===== src/rtl/exec_stage_mc.sv =====
// Execute stage: operand forwarding, immediate select, single-cycle ALU and an iterative
// shift-add / restoring mul-div unit, all registered into the EX/MEM boundary.
module exec_stage_mc #(
   parameter int unsigned W      = 8,
   parameter int unsigned MULDIV = 1
) (
   input  logic         clk,
   input  logic         reset,
   input  logic         flush,
   input  logic         stall_in,
   input  logic         in_valid,
   input  logic [W-1:0] reg1,
   input  logic [W-1:0] reg2,
   input  logic [W-1:0] immediate,
   input  logic         alu_src,
   input  logic         dir,
   input  logic [3:0]   opcode,
   input  logic         is_unsigned,
   input  logic [1:0]   fwd_a,
   input  logic [1:0]   fwd_b,
   input  logic [W-1:0] fwd_mem,
   input  logic [W-1:0] fwd_wb,
   output logic         out_valid,
   output logic [W-1:0] alu_result,
   output logic         zero,
   output logic         branch_taken,
   output logic         busy
);

   localparam int unsigned SHW = $clog2(W);
   localparam int unsigned CW  = $clog2(W);

   typedef enum logic [1:0] {StIdle, StMul, StDiv, StDone} state_e;

   state_e           state_q;
   logic             busy_q;
   logic [2*W-1:0]   acc_q;
   logic [W-1:0]     divisor_q;
   logic [1:0]       op_q;
   logic             qneg_q, rneg_q, div0_q;
   logic [CW-1:0]    cnt_q;

   logic [W-1:0]     op_a, op_b_fwd, op_b, sra, alu_res, a_mag, b_mag, md_res;
   logic [W-1:0]     quo_s, rem_s;
   logic [2*W-1:0]   prod_s, mul_next, div_next;
   logic [W:0]       mul_sum, r_sh, r_diff;
   logic [SHW-1:0]   shamt;
   logic             alu_br, lt, a_neg, b_neg, is_md, accept;

   always_comb begin
      op_a = reg1;
      case (fwd_a)
         2'b01:   op_a = fwd_wb;
         2'b10:   op_a = fwd_mem;
         default: op_a = reg1;
      endcase
      op_b_fwd = reg2;
      case (fwd_b)
         2'b01:   op_b_fwd = fwd_wb;
         2'b10:   op_b_fwd = fwd_mem;
         default: op_b_fwd = reg2;
      endcase
      op_b = alu_src ? immediate : op_b_fwd;
   end

   assign shamt = op_b[SHW-1:0];
   // Kept as its own signal so the arithmetic shift is not widened into an unsigned mux.
   assign sra   = $signed(op_a) >>> shamt;
   assign lt    = is_unsigned ? (op_a < op_b) : ($signed(op_a) < $signed(op_b));

   always_comb begin
      alu_res = '0;
      alu_br  = 1'b0;
      case (opcode)
         4'h0: alu_res = op_a + op_b;
         4'h1: alu_res = op_a - op_b;
         4'h2: alu_res = op_a & op_b;
         4'h3: alu_res = op_a | op_b;
         4'h4: alu_res = op_a ^ op_b;
         4'h5: alu_res = !dir ? (op_a << shamt) : (is_unsigned ? (op_a >> shamt) : sra);
         4'h6: alu_res = {{(W-1){1'b0}}, lt};
         4'h7: begin alu_res = op_a - op_b; alu_br = (op_a == op_b); end
         4'h8: begin alu_res = op_a - op_b; alu_br = (op_a != op_b); end
         4'h9: begin alu_res = op_a - op_b; alu_br = lt; end
         4'hE: alu_res = op_b;
         default: alu_res = '0;
      endcase
   end

   assign is_md  = (MULDIV != 0) && (opcode >= 4'hA) && (opcode <= 4'hD);
   assign accept = in_valid & ~busy_q & ~stall_in & ~flush;
   assign busy   = busy_q | (accept & is_md);

   assign a_neg = ~is_unsigned & op_a[W-1];
   assign b_neg = ~is_unsigned & op_b[W-1];
   assign a_mag = a_neg ? -op_a : op_a;
   assign b_mag = b_neg ? -op_b : op_b;

   // acc_q holds {partial product, multiplier} for MUL and {remainder, quotient} for DIV.
   assign mul_sum  = {1'b0, acc_q[2*W-1:W]} + (acc_q[0] ? {1'b0, divisor_q} : '0);
   assign mul_next = {mul_sum, acc_q[W-1:1]};
   assign r_sh     = acc_q[2*W-1:W-1];
   assign r_diff   = r_sh - {1'b0, divisor_q};
   assign div_next = r_diff[W] ? {r_sh[W-1:0], acc_q[W-2:0], 1'b0}
                               : {r_diff[W-1:0], acc_q[W-2:0], 1'b1};

   always_comb begin
      prod_s = qneg_q ? -acc_q : acc_q;
      quo_s  = qneg_q ? -acc_q[W-1:0] : acc_q[W-1:0];
      rem_s  = rneg_q ? -acc_q[2*W-1:W] : acc_q[2*W-1:W];
      case (op_q)
         2'b10:   md_res = prod_s[W-1:0];
         2'b11:   md_res = prod_s[2*W-1:W];
         2'b00:   md_res = div0_q ? '1 : quo_s;
         default: md_res = rem_s;
      endcase
   end

   always_ff @(posedge clk or posedge reset) begin
      if (reset) begin
         state_q      <= StIdle;
         busy_q       <= 1'b0;
         out_valid    <= 1'b0;
         alu_result   <= '0;
         zero         <= 1'b0;
         branch_taken <= 1'b0;
         acc_q        <= '0;
         divisor_q    <= '0;
         op_q         <= '0;
         qneg_q       <= 1'b0;
         rneg_q       <= 1'b0;
         div0_q       <= 1'b0;
         cnt_q        <= '0;
      end else if (flush) begin
         state_q      <= StIdle;
         busy_q       <= 1'b0;
         out_valid    <= 1'b0;
         alu_result   <= '0;
         zero         <= 1'b0;
         branch_taken <= 1'b0;
      end else begin
         if (!stall_in) out_valid <= 1'b0;
         case (state_q)
            StIdle: begin
               if (accept && is_md) begin
                  acc_q     <= {{W{1'b0}}, a_mag};
                  divisor_q <= b_mag;
                  op_q      <= opcode[1:0];
                  qneg_q    <= a_neg ^ b_neg;
                  rneg_q    <= a_neg;
                  div0_q    <= (op_b == '0);
                  cnt_q     <= '0;
                  busy_q    <= 1'b1;
                  state_q   <= opcode[2] ? StDiv : StMul;
               end else if (accept) begin
                  out_valid    <= 1'b1;
                  alu_result   <= alu_res;
                  zero         <= (alu_res == '0);
                  branch_taken <= alu_br;
               end
            end
            StMul, StDiv: begin
               acc_q <= (state_q == StMul) ? mul_next : div_next;
               cnt_q <= cnt_q + CW'(1);
               if (cnt_q == CW'(W-1)) state_q <= StDone;
            end
            StDone: begin
               if (!stall_in) begin
                  out_valid    <= 1'b1;
                  alu_result   <= md_res;
                  zero         <= (md_res == '0);
                  branch_taken <= 1'b0;
                  busy_q       <= 1'b0;
                  state_q      <= StIdle;
               end
            end
            default: state_q <= StIdle;
         endcase
      end
   end

endmodule


===== config.mk =====
export PLATFORM = ihp-sg13g2
export DESIGN_NAME = exec_stage_mc
export DESIGN_NICKNAME = d
export VERILOG_FILES = /design/src/rtl/exec_stage_mc.sv
export SDC_FILE = /design/constraint.sdc
export NUM_CORES = 1
export LEC_CHECK = 0
export ABC_CLOCK_PERIOD_IN_PS = 5400
export BUFFER_PORTS_ARGS = -buffer_cell sg13g2_buf_2
export CORE_MARGIN = 22
export CORE_UTILIZATION = 26
export DETAILED_ROUTE_END_ITERATION = 6
export PLACE_DENSITY = 0.42
export SETUP_SLACK_MARGIN = 0.3
export SYNTH_ARGS = -nofsm -noshare
export SYNTH_HDL_FRONTEND = slang
export SYNTH_SLANG_ARGS = --single-unit

===== constraint.sdc =====
create_clock -name clk -period 5.4 [get_ports clk]
set_input_delay 1.08 -clock clk [delete_from_list [all_inputs] [get_ports clk]]
set_output_delay 1.08 -clock clk [all_outputs]
set_load 0.05 [all_outputs]

# == Yosys cells after proc, flatten, opt, wreduce, memory -nomap -nowiden ==
# Index checks and enable logic that the tools add are counted.
# totals
regBits,46
input_bits,56
word_cells,142
# classes
shifts,3
bitwise,15
n_eq_ne,28
mux,52
order_cmp,4
reduce_logical,17
addsub,10
# op_table
operator,n
2-to-1 mux 8 bit,13
2-to-1 mux 16 bit,4
one-hot mux 8 bit (8 select lines),1
one-hot mux 8 bit (2 select lines),3
negator 8 bit,4
one-hot mux 16 bit (2 select lines),1
logical NOT 8 bit,3
one-hot mux 8 bit (3 select lines),1
== test 4 x 3 -> 1 bit (second input constant),4
less-than comparator 8 bit,2
2-to-1 mux 1 bit,16
negator 16 bit,1
inequality test 3 bit (second input constant),5
== test 2 bit (second input constant),6
== test 4 bit (second input constant),3
AND reduction 3 bit,4
2-to-1 mux 2 bit,5
adder 8 x 8 -> 9 bit,1
subtractor 9 x 8 -> 9 bit,1
adder 8 bit,1
bitwise AND 8 bit,1
== test 4 x 2 -> 1 bit (second input constant),2
== test 8 bit,1
inequality test 8 bit,1
other kinds (30),45

# == Depth between registers and ports, before layout ==
# Gate-level depths: netlist (run 1).
# depth
word_depth,12
ltp_mapped,15

# == Worst setup path after synthesis (run 1) ==
# Ideal clock, no wire load.
# synth_path
path_type,input to output
startpoint,input opcode[1]
endpoint,output busy
n_path_buf,1
arrival_time_ns,1.769
required_ns,4.320
path_stages,7
setup_slack_ns,2.551
path_cell_list,buf_1 > inv_1 > nor2_1 > o21ai_1 > inv_1 > nand2_1 > nand2b_1
# synth_via
elab_chain_cells,4
# synth_rtl
item,line_no,source
start: declaration,17,"input logic [3:0] opcode,"
>= comparator 4 bit / less-or-equal comparator 4 bit (equally long branches),90,assign is_md = (MULDIV != 0) && (opcode >= 4'hA) && (opcode <= 4'hD);
logical AND 1 bit *,90,
bitwise AND 1 bit *,92,assign busy = busy_q | (accept & is_md);
OR 1 bit *,92,
end: declaration,27,output logic busy
# Mark *: on every way between the ends. The rest lies on a longest branch, timed or not.

# == Final worst setup path (run 1) ==
# layout_path
startpoint,input alu_src
endpoint,register zero
# layout_via
elab_chain_cells,10
# layout_rtl
item,line_no,source
start: declaration,15,"input logic alu_src,"
2-to-1 mux 8 bit *,63,op_b = alu_src ? immediate : op_b_fwd;
branches (longest 3 deep; another with less-than comparator 8 bit),--,
one-hot mux 8 bit (8 select lines) *,74,case (opcode)
logical NOT 8 bit *,158,zero <= (alu_res == '0);
2-to-1 mux 1 bit *,155,end else if (accept) begin
2-to-1 mux 1 bit *,145,if (accept && is_md) begin
one-hot mux 1 bit (2 select lines) *,143,case (state_q)
2-to-1 mux 1 bit *,134,end else if (flush) begin
end signal: assignment,158,
end signal: assignment,171,zero <= (md_res == '0);
end: declaration,25,"output logic zero,"
# Mark *: on every way between the ends. The select of a mux whose other input is x is not followed.
# A chain may end at the register's enable or synchronous reset.

==> impl_metrics.toml, run 1 <==
[sta]
finalCritPeriodShare_pct = 65.0
finalClockSkew_ns = 0.00300
finalCriticalPeriod_ns = 3.51
slew_headroom_pct = 82.3
slew_violations = 0
hold_viol = 0
max_freq_ghz = 0.285
tns_ns = 0
rsz0062_at_grt = "no"
worstMarginPinSlew_ns = 0.445
setup_violations = 0
drv_fanout = 0

[yosys]
netlist_instances = 1062
ys_seq_area_share_pct = 17.8
yosys_warnings = 1
ys_seq_elements = 46
synthesis.area_sq_um = 12600
syn_nets = 1118
avgSynthCellArea_sq_um = 11.9
netlist-cell-type-count = 36
dominantRegCellSynth = "dfrbpq_1"

[grt]
grt_start_max_net_pins = 9
metal2_usage_pct = 16.7
busiest_layer = "Metal2"
antenna_found_initial = 0
grt_overflow = 0
grtUsagemetal4_pct = 0
grt_pass1_vias = 7764
track_usage_pct = 6.85
groute.layer.metal3.usage_pct = 11.2
grt_pass1_wl_um = 54700

[routing]
ant_nets = 0
wl_per_cell_um = 32.3
drt_iter0_drc = 396
vias = 7646
via_per_inst = 6.78
dr.pass1.iters = 5
postRouteWirelength_um = 36400
drc = 0

[setup_path]
critPathCaptureType = "flip-flop"
start_kind = "input port"
worstSetupPathType = "in -> reg"
path_max_fanout = 8
worstPathRequired_ns = 5.45
cp_data_arrival_time_ns = 3.56

[hold_path]
hold_class = "reg -> reg"

[clock_network]
postCtsHoldBufs = 0
ctsLongestPathBuffers = 2
cts-root-buf = "buf_8"
h-tree-depth = 3
cts_resized = 0
cts_tree = "done"
cts_num_sinks = 46
clock_latency_ns = 0.18
cts_buffers = 9
clk_transition_reported_paths_ns = 0.03
cts_setup_buffers = 0

[floorplan]
die_area_sq_um = 69900
floorplan.initialDensity_pct = 26.2
die_h_um = 264
die_w_um = 264
row_count = 58
taps = 0
pin_count = 68
fp.coreArea_sq_um = 48300

[final_layout]
area_delta_synth_final_pct = 3.84
post-route-util_pct = 27.2
multi_input_area_sq_um = 9160
regArea_sq_um = 2250
diodes = 0
design_area_sq_um = 13100
fillers = 3486
nNetsFinal = 1183
drive_gt1_share_pct = 8.43

[status]
outcome = "completed"

[power]
ir_worst_vdd_mv = 3.54
power.leakage_nw = 2220
p_per_area_nw_per_um2 = 142
power_mw = 1.87

[place]
io_buffers = 67
gp_congestion = 0.547
dp_hpwl_um = 30400
post_dp_cell_area_sq_um = 12900

[job]
maxCapViolations = 0
synth_stat cells, types with 3 or more instances:
library cell	n	area share [%]
o21ai_1	127	9.1
nand2_1	108	6.2
nor2_1	104	6.0
mux2_1	72	10
a21oi_1	59	4.2
buf_1	58	3.3
xnor2_1	49	5.6
dfrbpq_1	46	18
inv_1	46	2.0
nand3_1	46	3.3
nand2b_1	39	2.8
nor3_1	32	2.3
a22oi_1	30	2.6
a221oi_1	26	3.0
and2_1	26	1.9
buf_2	24	1.7
or2_1	22	1.6
nor2b_1	21	1.5
nand4_1	18	1.6
a21o_1	16	1.6
nor4_1	16	1.4
buf_4	10	1.1
xor2_1	9	1.0
and3_1	7	0.70
nand3b_1	7	0.70
nor2_2	7	0.60
buf_8	6	1.1
nor4_2	6	1.0
or3_1	6	0.60
and4_1	5	0.57
a21oi_2	4	0.46
mux4_1	4	1.2
or4_1	3	0.34
power breakdown:
part,internal [mW],total [mW],switching [mW]
Sequential,0.592,0.675,0.0836
Clock,0.124,0.218,0.0926
Combinational,0.383,0.972,0.590
Total,1.10,1.87,0.766
layer usage:
metal   up-vias  wire length, um
Metal5        -                2
Metal2     3594            18400
Metal1     3870                -
Metal4        2             1230
Metal3      180            16800
cells by family (layout without fill, tap and decap cells):
logic type / count (synthesis) / after routing / synth area share [%]
flops: 46 / 46 / 17.8
xor+xnor: 58 / 58 / 6.67
buf+inv: 145 / 210 / 9.67
simple gates: 475 / 475 / 33.3
compound gates: 262 / 262 / 21.0
mux: 76 / 76 / 11.5
metrics by stage:
stage / instances / hold WS, ns / setup slack, ns
2_1_floorplan: 1062 / 0.285 / 2.55
3_3_place_gp: 1116 / 0.313 / 1.82
3_5_place_dp: 1116 / 0.309 / 1.71
4_1_cts: 1127 / 0.318 / 1.91
5_1_grt: 1127 / 0.322 / 1.65
6_report: 1127 / 0.317 / 1.89
cell type report:
cell class	instances	share of cell area (%)
Clock buffer	9	1.62
Inverter	46	1.91
Clock inverter	2	0.0830
Timing Repair Buffer	153	9.39
Sequential cell	46	17.2
Multi-Input combinational cell	871	69.8
cells in the final DEF (no fill, tap or decap), drive strengths merged, types with 7 or more instances in the layout:
cell	count
xnor2	49
nor3	33
xor2	9
nor4	22
and3	7
a21o	16
nand4	18
nor2	111
a21oi	63
nand2b	40
or2	22
a221oi	26
buf	162
nand3b	7
nor2b	21
inv	48
and2	26
nand2	108
mux2	72
nand3	46
a22oi	30
o21ai	127
dfrbpq	46
worst paths after layout:
kind	startpoint	end	slack (ns)	depth (start not counted)
worst max-delay path	alu_src	zero$_DFFE_PP0P_	1.89	16
worst min-delay path	alu_result[2]$_DFFE_PP0P_	alu_result[2]$_DFFE_PP0P_	0.32	1
worst max register to register	acc_q[0]$_DFFE_PP0P_	acc_q[14]$_DFFE_PP0P_	3.24	11
worst min register to register	alu_result[2]$_DFFE_PP0P_	alu_result[2]$_DFFE_PP0P_	0.32	1
max in group asynchronous	reset	cnt_q[0]$_DFFE_PP0P_	3.46	5
min in group asynchronous	reset	alu_result[2]$_DFFE_PP0P_	1.22	2
registers in the layout (all words and copies together), names as in the netlist:
name and cells:
div0_q 1, rneg_q 1, state_q 2, alu_result 8, out_valid 1, qneg_q 1, cnt_q 3, branch_taken 1
divisor_q 8, zero 1, acc_q 16, busy_q 1, op_q 2
worst max-delay path, stage by stage:
cell	delay (ns)
buf_2	0.07
buf_1	0.15
or2_1	0.12
buf_1	0.16
nor2_1	0.14
nor2_1	0.29
buf_1	0.23
buf_1	0.21
mux4_1	0.18
a22oi_1	0.10
a22oi_1	0.12
a221oi_1	0.19
nand4_1	0.23
nor2b_1	0.10
nand4_1	0.13
o21ai_1	0.06
(Power assumes the default switching activity.)
==> run 2, diff against run 1 <==
--- a/config.mk
+++ b/config.mk
@@ -5,7 +5,7 @@
 export SDC_FILE = /design/constraint.sdc
 export NUM_CORES = 1
 export LEC_CHECK = 0
-export ABC_CLOCK_PERIOD_IN_PS = 5400
+export ABC_CLOCK_PERIOD_IN_PS = 3650
 export BUFFER_PORTS_ARGS = -buffer_cell sg13g2_buf_2
 export CORE_MARGIN = 22
 export CORE_UTILIZATION = 26
==> constraint.sdc (replaced) <==
create_clock -name clk -period 3.65 [get_ports clk]
set_input_delay 0.73 -clock clk [delete_from_list [all_inputs] [get_ports clk]]
set_output_delay 0.73 -clock clk [all_outputs]
set_load 0.05 [all_outputs]
==> run 2 against run 1 <==
  * Final cell count increased by 0.71%
  * Clock-buffer cell count unchanged
  * Critical path type unchanged
  * Combinational power increased by 49%
  * Clock skew increased by 0.00084 ns
  * Setup slack got worse by 1.4 ns
  * Critical endpoint unchanged
==> impl_metrics.toml, run 2 (synthesis results as in run 1) <==
[final_layout]
fillers = 3481
design_area_sq_um = 13200
drive_gt1_share_pct = 8.55
largest_reg_flops = 16
nNetsFinal = 1191
diodes = 0
mostFrequentLayoutCell = "o21ai_1"
post-route-util_pct = 27.3
reg.largest.list = "acc_q (16), alu_result (8), divisor_q (8)"
area_delta_synth_final_pct = 4.34
regMostFlops = "acc_q"
layout_common_cells = "127 x o21ai_1, 108 x nand2_1, 103 x nor2_1"
finalNonFillerCells = 1135

[clock_network]
cts-root-buf = "buf_8"
clk_transition_reported_paths_ns = 0.03
postCtsHoldBufs = 0
h-tree-depth = 3
cts_tree = "done"
clock_latency_ns = 0.18
ctsLongestPathBuffers = 2
cts_num_sinks = 46
cts_buffers = 9

[grt]
grt_overflow = 0
grt_pass1_vias = 7800
grt_start_max_net_pins = 9
track_usage_pct = 6.91
antenna_found_initial = 0
grt_pass1_wl_um = 55300

[sta]
slew_headroom_pct = 78.7
setup_violations = 0
drv_fanout = 0
finalCriticalPeriod_ns = 3.12
hold_viol = 0
layout_setup_ws_ns = 0.532
tns_ns = 0
finalClockSkew_ns = 0.00384
slew_violations = 0
rsz0062_at_grt = "no"
finalCritPeriodShare_pct = 85.4
max_freq_ghz = 0.321
worstMarginPinSlew_ns = 0.535

[power]
p_per_area_nw_per_um2 = 210
ir_worst_vdd_mv = 4.86
power.leakage_nw = 2220

[routing]
drt_iter0_drc = 385
postRouteWirelength_um = 37000
wl_per_cell_um = 32.6
drc = 0
metal4_wirelength_um = 1070
metal3_wirelength_um = 17000
wl_metal2_um = 18900
vias = 7665
dr.pass1.iters = 5
via_per_inst = 6.75
ant_nets = 0

[setup_path]
cp_data_arrival_time_ns = 3.17
crit_chain = "buf_2, buf_1, mux2_1, o21ai_1, nor3_1, o21ai_1, o21ai_1, nor4_2, mux2_1, nand4_1, nor2b_1, nand4_1, o21ai_1"
crit_slowest_cell = "o21ai_1"
cp_common_cell = "o21ai_1"
worstPathRequired_ns = 3.70
critPathCaptureType = "flip-flop"
cpPeakStageDelay_ns = 0.44
path_max_fanout = 8
worst-path-buf-inv = 2
worstSetupPathType = "in -> reg"
cp_top_family = "compound AO/OA/AOI/OAI gates"
start_kind = "input port"

[place]
dp_cells = 1123
dp_hpwl_um = 30700
io_buffers = 67
dpl_worst_slack_ns = 0.322
gp_congestion = 0.554
post_dp_cell_area_sq_um = 12900

[floorplan]
die_w_um = 264
die_area_sq_um = 69900
fp.coreArea_sq_um = 48300
die_h_um = 264
taps = 0
pin_count = 68
floorplan.initialDensity_pct = 26.2
row_count = 58

[hold_path]
hold_class = "reg -> reg"

[status]
outcome = "completed"

[job]
maxCapViolations = 0
[run 2: changes by cell type in the layout (fill, tap and decap cells not counted)]
cell and delta:
buf_1 +7, buf_2 +1, nor2_1 -1, nor2_2 +1
[run 2: path summary, 6_finish.rpt]
kind	end	slack [ns]	from	cells past startpoint
max	zero$_DFFE_PP0P_	0.53	fwd_b[1]	13
min	alu_result[0]$_DFFE_PP0P_	0.32	alu_result[0]$_DFFE_PP0P_	2
max reg2reg	acc_q[14]$_DFFE_PP0P_	1.51	acc_q[0]$_DFFE_PP0P_	11
min reg2reg	alu_result[0]$_DFFE_PP0P_	0.32	alu_result[0]$_DFFE_PP0P_	2
max in group asynchronous	divisor_q[5]$_DFFE_PP0P_	2.14	reset	4
min in group asynchronous	out_valid$_DFF_PP0_	0.95	reset	2
[run 2: area by class of cell]
type,count,area (sq um),share of cell area (%)
repair buffers,161,1290,9.80
clock inverters,2,10.9,0.0826
flip-flops and latches,46,2250,17.1
clock buffers,9,212,1.61
multi-input cells,871,9160,69.5
inverters,46,250,1.90
[run 2: where the power goes]
part / switching (mW) / internal, mW
clock network: 0.134 / 0.183
registers: 0.119 / 0.875
logic: 0.878 / 0.571
total: 1.13 / 1.63
[run 2: through the flow]
step / power [mW] / hold slack, ns
3_5_place_dp: 2.44 / 0.309
4_1_cts: 2.77 / 0.317
2_1_floorplan: 2.08 / 0.285
3_3_place_gp: 2.45 / 0.312
5_1_grt: 2.96 / 0.330
6_report: 2.76 / 0.316
[run 2: what timing repair did]
item                                    4_1_cts  5_1_grt
endpoints found under the setup margin        0        1
setup buffers                                 0        1
resized for setup                             0        1
[run 2: worst reg2reg max path: cells and delay by family, from the launching register on]
| family | cells | stage delay [ns] |
|---|---|---|
| AOI/OAI and AO/OA | 4 | 0.61 |
| and+or+nand+nor | 4 | 0.69 |
| buffers and inverters | 3 | 0.46 |
| DFF | 1 | 0.25 |
[run 2: per-layer routing]
layer / vias to the layer above / global-route usage, % / share of wire, %
Metal3: 149 / 11.3 / 46
Metal1: 3882 / - / -
Metal2: 3632 / 16.9 / 51
Metal5: - / 0 / 0.022
Metal4: 2 / 0.00626 / 2.9
